==> src/rtl/ifetch_pkg.sv <==
// ifetch_pkg: shared types and constants for the instruction fetch unit.
//   state_t       - fetch FSM states (BOOT, FETCH, FAULT)
//   fetch_entry_t - one buffered fetch result {pc, instr}
//   INSTR_BYTES   - instruction size in bytes
package ifetch_pkg;
    localparam int unsigned INSTR_BYTES = 4;
    typedef enum logic [1:0] {BOOT, FETCH, FAULT} state_t;
    typedef struct packed {
        logic [31:0] pc;
        logic [31:0] instr;
    } fetch_entry_t;
endpackage

==> src/rtl/ifetch_if.sv <==
// ifetch_if: instruction-memory, redirect and decode-handshake bundle of the fetch unit.
//   imem_addr/imem_rd            - combinational instruction memory port
//   redirect_valid/redirect_pc   - branch/jump/trap redirect request
//   out_valid/out_ready          - decode handshake, out_instr/out_pc carry the head entry
//   fetch_fault                  - misaligned-redirect flag, only with IFETCH_MISALIGN_CHECK_EN
// master = fetch unit, slave = memory/decode/redirect side.
interface ifetch_if;
    import ifetch_pkg::*;
    logic [31:0] imem_addr;
    logic [31:0] imem_rd;
    logic        redirect_valid;
    logic [31:0] redirect_pc;
    logic        out_valid;
    logic        out_ready;
    logic [31:0] out_instr;
    logic [31:0] out_pc;
`ifdef IFETCH_MISALIGN_CHECK_EN
    logic        fetch_fault;
`endif
    modport master (
`ifdef IFETCH_MISALIGN_CHECK_EN
        output fetch_fault,
`endif
        output imem_addr, out_valid, out_instr, out_pc,
        input  imem_rd, redirect_valid, redirect_pc, out_ready
    );
    modport slave (
`ifdef IFETCH_MISALIGN_CHECK_EN
        input  fetch_fault,
`endif
        input  imem_addr, out_valid, out_instr, out_pc,
        output imem_rd, redirect_valid, redirect_pc, out_ready
    );
endinterface

==> src/rtl/ifetch_buf.sv <==
// ifetch_buf: 2-entry output FIFO of fetch entries, head held in a register.
//   clk, rst_n - clock, asynchronous active-low reset
//   i_push     - write i_entry behind the current contents
//   i_pop      - drop the head entry (caller guarantees o_count != 0)
//   i_flush    - empty the FIFO, overrides push and pop
//   o_head     - head entry, o_count - occupancy 0..2
module ifetch_buf
    import ifetch_pkg::*;
(
    input  logic         clk,
    input  logic         rst_n,
    input  logic         i_push,
    input  logic         i_pop,
    input  logic         i_flush,
    input  fetch_entry_t i_entry,
    output fetch_entry_t o_head,
    output logic [1:0]   o_count
);
    fetch_entry_t r_e0, r_e1;
    logic [1:0]   r_count;
    logic [1:0]   w_cnt_pop;
    // Shift organisation: r_e0 is always the head, so a push lands in the
    // slot indexed by the occupancy left after this cycle's pop.
    assign w_cnt_pop = r_count - {1'b0, i_pop};
    always_ff @(posedge clk or negedge rst_n) begin
        if (!rst_n) begin
            r_e0    <= '0;
            r_e1    <= '0;
            r_count <= '0;
        end else if (i_flush) begin
            r_count <= '0;
        end else begin
            if (i_pop) r_e0 <= r_e1;
            if (i_push) begin
                if (w_cnt_pop[0]) r_e1 <= i_entry;
                else              r_e0 <= i_entry;
            end
            r_count <= w_cnt_pop + {1'b0, i_push};
        end
    end
    assign o_head  = r_e0;
    assign o_count = r_count;
endmodule

==> src/rtl/ifetch.sv <==
// ifetch: instruction fetch unit - owns the PC and the BOOT/FETCH/FAULT FSM,
// feeds a 2-entry buffer towards decode.
//   clk, rst_n - clock, asynchronous active-low reset
//   bus        - ifetch_if.master (imem port, redirect, decode handshake)
// Parameters: MEM_SIZE (words, PC wraps at MEM_SIZE*4), RESET_PC.
// Macro IFETCH_MISALIGN_CHECK_EN: misaligned redirects enter FAULT and raise
// fetch_fault; without it the low two redirect bits are ignored.
module ifetch
    import ifetch_pkg::*;
#(
    parameter int unsigned MEM_SIZE = 1024,
    parameter logic [31:0] RESET_PC = 32'h0000_0000
) (
    input logic      clk,
    input logic      rst_n,
    ifetch_if.master bus
);
    localparam logic [31:0] PC_LAST = 32'(MEM_SIZE * INSTR_BYTES - INSTR_BYTES);
    state_t       r_state, w_state_nxt;
    logic [31:0]  r_pc, w_pc_nxt, w_redir_pc;
    logic         w_bad, w_push, w_pop, w_valid;
    logic [1:0]   w_count;
    fetch_entry_t w_head, w_entry;
    assign w_redir_pc = bus.redirect_pc & 32'hFFFF_FFFC;
`ifdef IFETCH_MISALIGN_CHECK_EN
    assign w_bad = bus.redirect_valid && (bus.redirect_pc[1:0] != 2'b00);
    assign bus.fetch_fault = (r_state == FAULT);
`else
    assign w_bad = 1'b0;
`endif
    assign w_valid = (w_count != 2'd0);
    assign w_pop   = w_valid && bus.out_ready;
    assign w_push  = (r_state == FETCH) && !bus.redirect_valid && (w_count < 2'd2 || w_pop);
    assign w_entry = '{pc: r_pc, instr: bus.imem_rd};
    always_comb begin
        w_state_nxt = (r_state == BOOT) ? FETCH :
                      w_bad ? FAULT :
                      bus.redirect_valid ? FETCH : r_state;
        // A faulting redirect leaves the PC where it was so imem_addr holds in FAULT.
        w_pc_nxt = (bus.redirect_valid && !w_bad) ? w_redir_pc :
                   !w_push ? r_pc :
                   (r_pc == PC_LAST) ? 32'h0 : r_pc + 32'(INSTR_BYTES);
    end
    always_ff @(posedge clk or negedge rst_n) begin
        if (!rst_n) begin
            r_state <= BOOT;
            r_pc    <= RESET_PC;
        end else begin
            r_state <= w_state_nxt;
            r_pc    <= w_pc_nxt;
        end
    end
    ifetch_buf u_buf (
        .clk     (clk),
        .rst_n   (rst_n),
        .i_push  (w_push),
        .i_pop   (w_pop),
        .i_flush (bus.redirect_valid),
        .i_entry (w_entry),
        .o_head  (w_head),
        .o_count (w_count)
    );
    assign bus.imem_addr = r_pc;
    assign bus.out_valid = w_valid;
    assign bus.out_instr = w_head.instr;
    assign bus.out_pc    = w_head.pc;
endmodule

==> src/flat_wrapper.sv <==
// flat-port wrapper written by rule: the top's interface ports become plain ports
module ifetch_flat import ifetch_pkg::*;
#(
    parameter int unsigned MEM_SIZE = 1024,
    parameter logic [31:0] RESET_PC = 32'h0000_0000
)
  (clk, rst_n, bus_imem_addr, bus_out_valid, bus_out_instr, bus_out_pc, bus_imem_rd, bus_redirect_valid, bus_redirect_pc, bus_out_ready);
  ifetch_if bus_i ();
  input logic clk;
  input logic rst_n;
  output wire logic [$bits(bus_i.imem_addr)-1:0] bus_imem_addr;
  output wire logic [$bits(bus_i.out_valid)-1:0] bus_out_valid;
  output wire logic [$bits(bus_i.out_instr)-1:0] bus_out_instr;
  output wire logic [$bits(bus_i.out_pc)-1:0] bus_out_pc;
  input wire logic [$bits(bus_i.imem_rd)-1:0] bus_imem_rd;
  input wire logic [$bits(bus_i.redirect_valid)-1:0] bus_redirect_valid;
  input wire logic [$bits(bus_i.redirect_pc)-1:0] bus_redirect_pc;
  input wire logic [$bits(bus_i.out_ready)-1:0] bus_out_ready;
  assign bus_imem_addr = bus_i.imem_addr;
  assign bus_out_valid = bus_i.out_valid;
  assign bus_out_instr = bus_i.out_instr;
  assign bus_out_pc = bus_i.out_pc;
  assign bus_i.imem_rd = bus_imem_rd;
  assign bus_i.redirect_valid = bus_redirect_valid;
  assign bus_i.redirect_pc = bus_redirect_pc;
  assign bus_i.out_ready = bus_out_ready;
  ifetch #(.MEM_SIZE(MEM_SIZE), .RESET_PC(RESET_PC)) u_core (.clk(clk), .rst_n(rst_n), .bus(bus_i));
endmodule
==> config.mk <==
export PLATFORM = ihp-sg13g2
export DESIGN_NAME = ifetch_flat
export DESIGN_NICKNAME = d
export VERILOG_FILES = /design/src/rtl/ifetch_pkg.sv /design/src/rtl/ifetch_if.sv /design/src/rtl/ifetch_buf.sv /design/src/rtl/ifetch.sv /design/src/flat_wrapper.sv
export SDC_FILE = /design/constraint.sdc
export NUM_CORES = 1
export LEC_CHECK = 0
export BUFFER_PORTS_ARGS = -buffer_cell sg13g2_buf_1
export CAP_MARGIN = 15
export CORE_MARGIN = 30
export CORE_UTILIZATION = 45
export CTS_CLUSTER_DIAMETER = 150
export DETAILED_ROUTE_END_ITERATION = 12
export PLACE_DENSITY = 0.68
export SLEW_MARGIN = 20
export SYNTH_ARGS = -nofsm -noshare
export SYNTH_HDL_FRONTEND = slang
export SYNTH_HIERARCHICAL = 1
export SYNTH_SLANG_ARGS = --single-unit
==> constraint.sdc <==
create_clock -name clk -period 1.59 [get_ports clk]
set_clock_uncertainty 0.15 [all_clocks]
set_input_delay 0.159 -clock clk [delete_from_list [all_inputs] [get_ports clk]]
set_output_delay 0.159 -clock clk [all_outputs]
set_load 0.1 [all_outputs]
Word-level counts from Yosys, hierarchy flattened. Index checks and enable logic that the tools add are counted.

Bits in registers: 164. Output and inout bits: 97. Word-level logic and storage cells: 33.

Add/subtract/negate cells: 3. $lt $le $gt $ge: 1. Eq/ne operators: 2. Mux-type cells: 9. Bitwise gates (word level): 1. Reduce and logical (&&, ||, !) cells: 10.

Operators by type and width (count): 2-to-1 mux 64 bit (3); 2-to-1 mux 32 bit (3); adder 32 x 3 -> 32 bit (second input constant) (1); equality test 32 x 12 -> 1 bit (second input constant) (1); 2-to-1 mux 2 bit (3); nonzero test 2 bit (3); logical AND 1 bit (3); AND reduction 3 bit (1); adder 2 x 1 -> 2 bit (1); equality test 2 x 1 -> 1 bit (second input constant) (1); logical NOT 2 bit (1); < comparator 2 bit (second input constant) (1); subtractor 2 x 1 -> 2 bit (1); logical NOT 1 bit (1); logical OR 1 bit (1); inverter 1 bit (1).

Logic depth before layout (Yosys ltp). Gate-level depths: netlist of the first run.

Depth in word-level cells: 6. Depth in mapped cells: 10. Gate-level depth less buffers: 6.

Hierarchy. Netlist of the first run, hierarchy kept.

By module, submodules not included: ifetch_buf (instances 1, cells an instance 502, area an instance 10801.1 sq um, seq. area each 6368.5 sq um); ifetch (instances 1, cells an instance 217, area an instance 3501.7 sq um, seq. area each 1518.7 sq um).

Worst setup path before layout of the first run. Ideal clock, no wire load.

Path type: register -> register. From: register u_core.r_pc[8] (netlist: u_core/bus.imem_addr[8]). To: register u_core.r_pc[18] (netlist: u_core/bus.imem_addr[18]). Setup time: 126 ps. Arrival: 1454 ps. Slack: -140 ps. Stages on the path, launching flop included: 7. Clock period less this slack: 1730 ps. Cell sequence: dfrbpq_1 and4_1 nand3_1 buf_4 nor4_2 xnor2_1 o21ai_1.

Word-level cells in the longest chain between the ends: 4.

RTL lines: start, declared (RTL line ifetch.sv:20) `logic [31:0] r_pc, w_pc_nxt, w_redir_pc;`; start signal, assigned (RTL line ifetch.sv:50) `r_pc <= w_pc_nxt;`; adder 32 x 3 -> 32 bit or equality test 32 x 12 -> 1 bit (tied branches) (RTL line ifetch.sv:42) `(r_pc == PC_LAST) ? 32'h0 : r_pc + 32'(INSTR_BYTES);`; 2-to-1 mux 32 bit * (RTL line ifetch.sv:42); 2-to-1 mux 32 bit * (RTL line ifetch.sv:41) `!w_push ? r_pc :`; 2-to-1 mux 32 bit * (RTL line ifetch.sv:40) `w_pc_nxt = (bus.redirect_valid && !w_bad) ? w_redir_pc :`.

Mark *: on every way between the ends. The rest lies on a longest branch, timed or not. The select of a mux whose other input is x is not followed. A chain may end at the register's enable or synchronous reset.

Worst setup path after layout of the first run.
From: register u_core.u_buf.r_count[0] (netlist: u_core/u_buf/o_count[0]). To: register u_core.u_buf.r_e0, in the netlist u_core/u_buf/o_head[39].

Word-level cells in the longest chain between the ends: 5.

RTL lines: start, declared (RTL line ifetch_buf.sv:20) `logic [1:0] r_count;`; start signal, assigned (RTL line ifetch_buf.sv:38) `r_count <= w_cnt_pop + {1'b0, i_push};`; nonzero test 2 bit * (RTL line ifetch.sv:31) `assign w_valid = (w_count != 2'd0);`; logical AND 1 bit * (RTL line ifetch.sv:32) `assign w_pop = w_valid && bus.out_ready;`; net u_core.w_pop (RTL line ifetch.sv:21) `logic w_bad, w_push, w_pop, w_valid;`; subtractor 2 x 1 -> 2 bit (tied with other cells) (RTL line ifetch_buf.sv:24) `assign w_cnt_pop = r_count - {1'b0, i_pop};`; 2-to-1 mux 64 bit or logical AND 1 bit (tied branches) (RTL line ifetch_buf.sv:35, ifetch.sv:33); 2-to-1 mux 64 bit * (RTL line ifetch_buf.sv:34) `if (i_push) begin`; end signal, assigned (RTL line ifetch_buf.sv:33) `if (i_pop) r_e0 <= r_e1;`; end signal, assigned (RTL line ifetch_buf.sv:36) `else r_e0 <= i_entry;`; end, declared (RTL line ifetch_buf.sv:19) `fetch_entry_t r_e0, r_e1;`.

Mark *: on every way through the listed nets, which the timed path passes. The rest lies on a longest branch.

==> results of run 1 <==
## repair_timing
| action | in CTS | in global routing |
|---|---|---|
| resized for setup | 0 | 5 |
| setup endpoints to repair | 29 | 43 |
| gates cloned | 0 | 0 |
| pin swaps | 1 | 2 |
| hold buffers | 64 | 0 |
| endpoints found under the hold margin | 95 | 0 |
| setup buffers | 1 | 2 |
## registers in the layout, summed over array words and instances, names as in the netlist
register	flops
u_core/u_buf/o_head	64
u_core/u_buf/r_e1	64
u_core/bus.imem_addr	30
u_core/u_buf/o_count	2
u_core/r_state	1
## through the flow
| step | power (mW) | instance area (um2) |
|---|---|---|
| global route | 18.9 | 18500 |
| finish | 18.2 | 18500 |
| floorplan | 12.7 | 14400 |
| CTS | 18.3 | 18400 |
| detailed placement | 13.8 | 15900 |
| global placement | 13.7 | 15800 |
## routing by layer
| layer | GRT usage | part of all wire | up-vias |
|---|---|---|---|
| Metal2 | 0.183 | 0.53 | 2907 |
| Metal4 | 0.000756 | 0.023 | 0 |
| Metal3 | 0.121 | 0.45 | 122 |
| Metal1 | - | - | 3354 |
| Metal5 | 0 | 0 | - |
## logic make-up (layout without fill, tap and decap cells)
kind of cell           count (synthesis)  count (layout)  share of synthesized area
buffers and inverters                188             562                      0.123
AND/OR/NAND/NOR                      175             175                      0.121
flip-flops                           161             161                      0.551
AO/OA/AOI/OAI                         93              93                     0.0836
multiplexers                          70              70                     0.0889
XOR/XNOR                              30              30                     0.0304
other                                  2               7                    0.00101
## final timing paths
kind	start	endpoint	slack, ps	depth (start not counted)
max	u_core/u_buf/o_count[0]$_DFF_PN0_	u_core/u_buf/o_head[39]$_DFFE_PN0P_	100	9
min	rst_n	u_core/u_buf/r_e1[63]$_DFFE_PN0P_	70	2
max reg2reg	u_core/u_buf/o_count[0]$_DFF_PN0_	u_core/u_buf/o_head[39]$_DFFE_PN0P_	100	9
min reg2reg	u_core/u_buf/o_head[49]$_DFFE_PN0P_	u_core/u_buf/o_head[49]$_DFFE_PN0P_	150	2
max in group asynchronous	rst_n	u_core/u_buf/o_head[42]$_DFFE_PN0P_	840	4
min in group clk	bus_out_ready	u_core/u_buf/o_count[1]$_DFF_PN0_	80	5
## placed cells by master, fill, tap and decap left out, drive strengths merged, types with 8 or more instances in the layout
cell	count
nand2	34
a221oi	64
xnor2	22
xor2	8
dfrbpq	161
nor4	21
buf	362
nand4	9
dlygate4sd3	64
nand3	10
nor3	68
o21ai	26
inv	136
mux2	70
## cell type report
class | count | area [um2]
clock buffer | 54 | 1540
inverter | 135 | 735
clock inverter | 1 | 5.44
sequential | 161 | 7920
tie | 7 | 50.8
fill | 1593 | 13100
multi-input combinational | 368 | 4640
timing repair buffer | 372 | 3580
## power breakdown
group | total, mW | switching [mW] | internal, mW
sequential | 8.21 | 0.539 | 7.67
combinational | 5.62 | 4.20 | 1.42
clock | 4.37 | 1.35 | 3.02
==> impl_metrics.env, run 1 <==
export IMPL_dieHeight_um=238
export IMPL_dr_first_iter_drc_count=302
export IMPL_dr_pass1_iters=4
export IMPL_critPathRequiredTime_ps=1660
export IMPL_slew_limit_headroom=0.811
export IMPL_finish_utilization=0.586
export IMPL_slowest_stage="dfrbpq_1"
export IMPL_critical_path_cell_chain="or2_2, nand2_1, inv_1, xnor2_1, and2_2, buf_8, buf_2, buf_1, a221oi_1"
export IMPL_grt_max_degree=17
export IMPL_endpoint_kind="register"
export IMPL_violations="fanout limit"
export IMPL_avgSynthCellArea_um2=19.9
export IMPL_area_delta_synth_final_pct=29.2
export IMPL_status="finished with violations"
export IMPL_cts_buffers=49
export IMPL_dp_slack_ps=-285
export IMPL_p_leak_nw=965
export IMPL_clockBufferDepth=3
export IMPL_yosysSeqAreaShare=0.551
export IMPL_htree_levels=5
export IMPL_max_cap_violations=0
export IMPL_wl_metal4_um=756
export IMPL_wl_metal3_um=14400
export IMPL_ys_types=33
export IMPL_avgViaCountPerCell=5.81
export IMPL_clock_sinks=161
export IMPL_die_area_mm2=0.0568
export IMPL_clk_latency_ps=370
export IMPL_die_width_um=238
export IMPL_io_buffers=160
export IMPL_path_class="register to register"
export IMPL_vdd_ir_drop_max_mv=28.1
export IMPL_coreArea_mm2=0.0316
export IMPL_vias=6383
export IMPL_p_per_area_mw_per_mm2=985
export IMPL_drive_gt1_frac=0.119
export IMPL_critPathMaxStageDelay_ps=210
export IMPL_io_pins=165
export IMPL_drc_errors=0
export IMPL_grt_first_pass_wirelength_um=48300
export IMPL_synth_top_cell_area_share=0.551
export IMPL_track_usage=0.0745
export IMPL_synth_most_common_cell="dfrbpq_1"
export IMPL_path_clk_slew_ps=30
export IMPL_antenna_found_initial=0
export IMPL_finalNonFillerCells=1098
export IMPL_fin_crit_ps=1490
export IMPL_post_synth_top_area_cell="dfrbpq_1"
export IMPL_antenna_left=0
export IMPL_drv_slew=0
export IMPL_grt_pass1_vias=6667
export IMPL_finalSetupTns_ps=0
export IMPL_fmax_ghz=0.669
export IMPL_dp_cells=977
export IMPL_setup_viol=0
export IMPL_wl_metal2_um=17000
export IMPL_critPathBufInv=4
export IMPL_arrival_ps=1570
export IMPL_finalNetCount=1162
export IMPL_nWellTaps=0
export IMPL_syn_instance_count=719
export IMPL_root_buffer="buf_8"
export IMPL_antennaDiodeCount=0
export IMPL_synth_flop_cell="dfrbpq_1"
export IMPL_finalHoldViolCount=0
export IMPL_synth_area_mm2=0.0143
export IMPL_path_delay_family="buffers and inverters"
export IMPL_ys_ff_latch=161
export IMPL_hpwl_um=24300
export IMPL_routed_wl_um=32200
export IMPL_worstHoldPathType="input pin to asynchronous set/reset pin"
export IMPL_routedWlPerCell_um=29.3
export IMPL_crit_fanout=8
export IMPL_yosys_warnings=5
export IMPL_start_kind="register"
export IMPL_core_rowCount=47
export IMPL_post_route_period_util=0.940
export IMPL_initial_core_util=0.453
export IMPL_drv_fanout=1
export IMPL_worstMarginPinSlew_ps=474
export IMPL_cts_tree="done"
export IMPL_netlist_top_cells_count="dfrbpq_1, inv_1, mux2_1"
export IMPL_grt_ovfl_total=0
export IMPL_setup_ws_ps=95.3
export IMPL_synthTopCellsByArea="dfrbpq_1, mux2_1, a221oi_1, inv_1, buf_16"
export IMPL_routabilityCongestion=0.567
export IMPL_holdWs_ps=67.6
Note: power is estimated with default switching activity, not from simulation.
==> inputs of run 2 (changes only) <==
--- a/config.mk
+++ b/config.mk
@@ -5,6 +5,7 @@
 export SDC_FILE = /design/constraint.sdc
 export NUM_CORES = 1
 export LEC_CHECK = 0
+export ABC_CLOCK_PERIOD_IN_PS = 1590
 export BUFFER_PORTS_ARGS = -buffer_cell sg13g2_buf_1
 export CAP_MARGIN = 15
 export CORE_MARGIN = 30
==> constraint.sdc (replaced) <==
create_clock -name clk -period 1.59 [get_ports clk]
set_clock_uncertainty 0.15 [all_clocks]
set_input_delay 0.0795 -clock clk [delete_from_list [all_inputs] [get_ports clk]]
set_output_delay 0.0795 -clock clk [all_outputs]
set_load 0.1 [all_outputs]
==> run 2 against run 1 <==
Net effect:
- clock power barely moved
- die area unchanged
- clock-buffer cell count stayed put
- first-iteration DRC count rose by 21%
- final cell count shrank 2.3%
- hold slack gained 14 ps
- core utilization fell by 0.45 points
- worst setup slack got worse by 4.6 ps
- combinational power down 0.9%
- design area down 0.78%
- global-route usage down 0.093 points
- the flow still finishes with violations (fanout limit)
- flip-flop and latch count unchanged
==> impl_metrics.env, run 2 (synthesis gave the netlist of run 1 again) <==
export IMPL_status="finished with violations"
export IMPL_violations="fanout limit"
export IMPL_critPathRequiredTime_ps=1690
export IMPL_final_common_cell="buf_1"
export IMPL_top_layer_used="Metal4"
export IMPL_crit_fanout=8
export IMPL_r2r_slack_ps=90
export IMPL_coreArea_mm2=0.0316
export IMPL_cts_buffers=49
export IMPL_grt_ovfl_total=0
export IMPL_cts_tree="done"
export IMPL_setup_viol=0
export IMPL_nWellTaps=0
export IMPL_drive_gt1_frac=0.126
export IMPL_htree_levels=5
export IMPL_ff2ff_path_depth=6
export IMPL_die_width_um=238
export IMPL_routedWlPerCell_um=29.4
export IMPL_routabilityCongestion=0.561
export IMPL_fin_crit_ps=1500
export IMPL_dr_pass1_iters=5
export IMPL_grt_max_degree=17
export IMPL_worstHoldPathType="input pin to asynchronous set/reset pin"
export IMPL_initial_core_util=0.453
export IMPL_grt_pass1_vias=6578
export IMPL_p_leak_nw=974
export IMPL_dr_first_iter_drc_count=364
export IMPL_clk_latency_ps=370
export IMPL_drc_errors=0
export IMPL_vdd_ir_drop_max_mv=10.6
export IMPL_vias=6290
export IMPL_clock_sinks=161
export IMPL_setup_ws_ps=90.7
export IMPL_io_buffers=160
export IMPL_fmax_ghz=0.667
export IMPL_avgViaCountPerCell=5.86
export IMPL_grt_setup_unrepaired="no"
export IMPL_wl_metal4_um=656
export IMPL_timing_rr_start="u_core/bus.imem_addr[14]$_DFFE_PN0P_"
export IMPL_die_area_mm2=0.0568
export IMPL_routed_wl_um=31600
export IMPL_worst_r2r_endpoint="u_core/bus.imem_addr[23]$_DFFE_PN0P_"
export IMPL_track_usage=0.0735
export IMPL_slew_limit_headroom=0.808
export IMPL_core_rowCount=47
export IMPL_dp_slack_ps=50.0
export IMPL_slowest_stage="and4_1"
export IMPL_start_kind="register"
export IMPL_antennaDiodeCount=0
export IMPL_p_per_area_mw_per_mm2=990
export IMPL_root_buffer="buf_8"
export IMPL_grt_first_pass_wirelength_um=48000
export IMPL_io_pins=165
export IMPL_post_route_period_util=0.943
export IMPL_wl_metal2_um=16700
export IMPL_finalHoldViolCount=0
export IMPL_area_delta_synth_final_pct=28.2
export IMPL_drv_fanout=1
export IMPL_wl_metal3_um=14200
export IMPL_path_clk_slew_ps=30
export IMPL_critical_path_cell_chain="and4_1, buf_1, nand3_1, nor4_1, xor2_1, mux2_1"
export IMPL_max_cap_violations=0
export IMPL_clockBufferDepth=3
export IMPL_hpwl_um=24200
export IMPL_path_class="register to register"
export IMPL_arrival_ps=1600
export IMPL_antenna_left=0
export IMPL_critPathMaxStageDelay_ps=240
export IMPL_finalSetupTns_ps=0
export IMPL_finalNetCount=1137
export IMPL_endpoint_kind="register"
export IMPL_antenna_found_initial=0
export IMPL_dieHeight_um=238
export IMPL_final_cell_mix="buf_1, dfrbpq_1, inv_1"
export IMPL_drv_slew=0
export IMPL_worstMarginPinSlew_ps=481
export IMPL_nFillCells=1598
==> run 2: cell types whose count changed in the layout (fill, tap and decap cells not counted) <==
cell	change
buf_1	-31
buf_4	+5
dlygate4sd3_1	+2
buf_8	-1
==> run 2: timing repair <==
action / 4_1_cts / 5_1_grt
endpoints found under the hold margin: 95 / 0
setup buffers: 0 / 1
hold buffers: 66 / 0
endpoints found under the setup margin: 0 / 21
gates resized for setup: 0 / 7
==> run 2: layout make-up <==
type,instances,area [um2],area share
flip-flops and latches,161,7920,0.432
multi-input cells,368,4640,0.253
repair buffers,347,3440,0.187
clock buffers,54,1540,0.0840
inverters,135,735,0.0401
tie cells,7,50.8,0.00277
clock inverters,1,5.44,0.000297
==> run 2: worst max-delay path by stage <==
stage,depth (start not counted),startpoint,slack (ps),to
finish,6,u_core/bus.imem_addr[14]$_DFFE_PN0P_,90,u_core/bus.imem_addr[23]$_DFFE_PN0P_
global route,9,u_core/u_buf/o_count[1]$_DFF_PN0_,30,u_core/u_buf/o_head[36]$_DFFE_PN0P_
CTS,8,u_core/u_buf/o_count[0]$_DFF_PN0_,40,u_core/u_buf/o_head[56]$_DFFE_PN0P_
detailed placement,8,u_core/u_buf/o_count[0]$_DFF_PN0_,50,u_core/u_buf/o_head[56]$_DFFE_PN0P_
global placement,8,u_core/u_buf/o_count[0]$_DFF_PN0_,110,u_core/u_buf/o_head[58]$_DFFE_PN0P_
floorplan,5,u_core/bus.imem_addr[25]$_DFFE_PN0P_,2,u_core/bus.imem_addr[31]$_DFFE_PN0P_
==> run 2: critical path: cells and delay by family, from the launching register on <==
family        cells  cell delay [ps]
simple gates      3              570
mux               1              100
xor+xnor          1              160
buf+inv           1              170
flops             1              230
==> run 2: report_power, final <==
part / internal (mW) / switching (mW) / total, mW
registers: 7.67 / 0.550 / 8.22
logic: 1.41 / 4.16 / 5.57
clock network: 3.02 / 1.34 / 4.36
==> run 2: metal layers <==
metal | track usage | vias to the layer above
Metal1 | - | 3310
Metal2 | 0.182 | 2889
Metal3 | 0.118 | 91
Metal4 | 0.00189 | 0
Metal5 | 0 | -
==> run 2: per-stage QoR <==
stage	hold slack [ps]	total power, mW	cells	utilization	area (um2)
6_report	82.0	18.2	1073	0.581	18300
5_1_grt	63.1	18.8	1073	0.581	18300
4_1_cts	67.3	18.3	1072	0.580	18300
3_5_place_dp	92.1	13.8	951	0.497	15700
3_3_place_gp	86.8	13.7	951	0.497	15700
2_1_floorplan	-14.6	12.7	724	-	14400
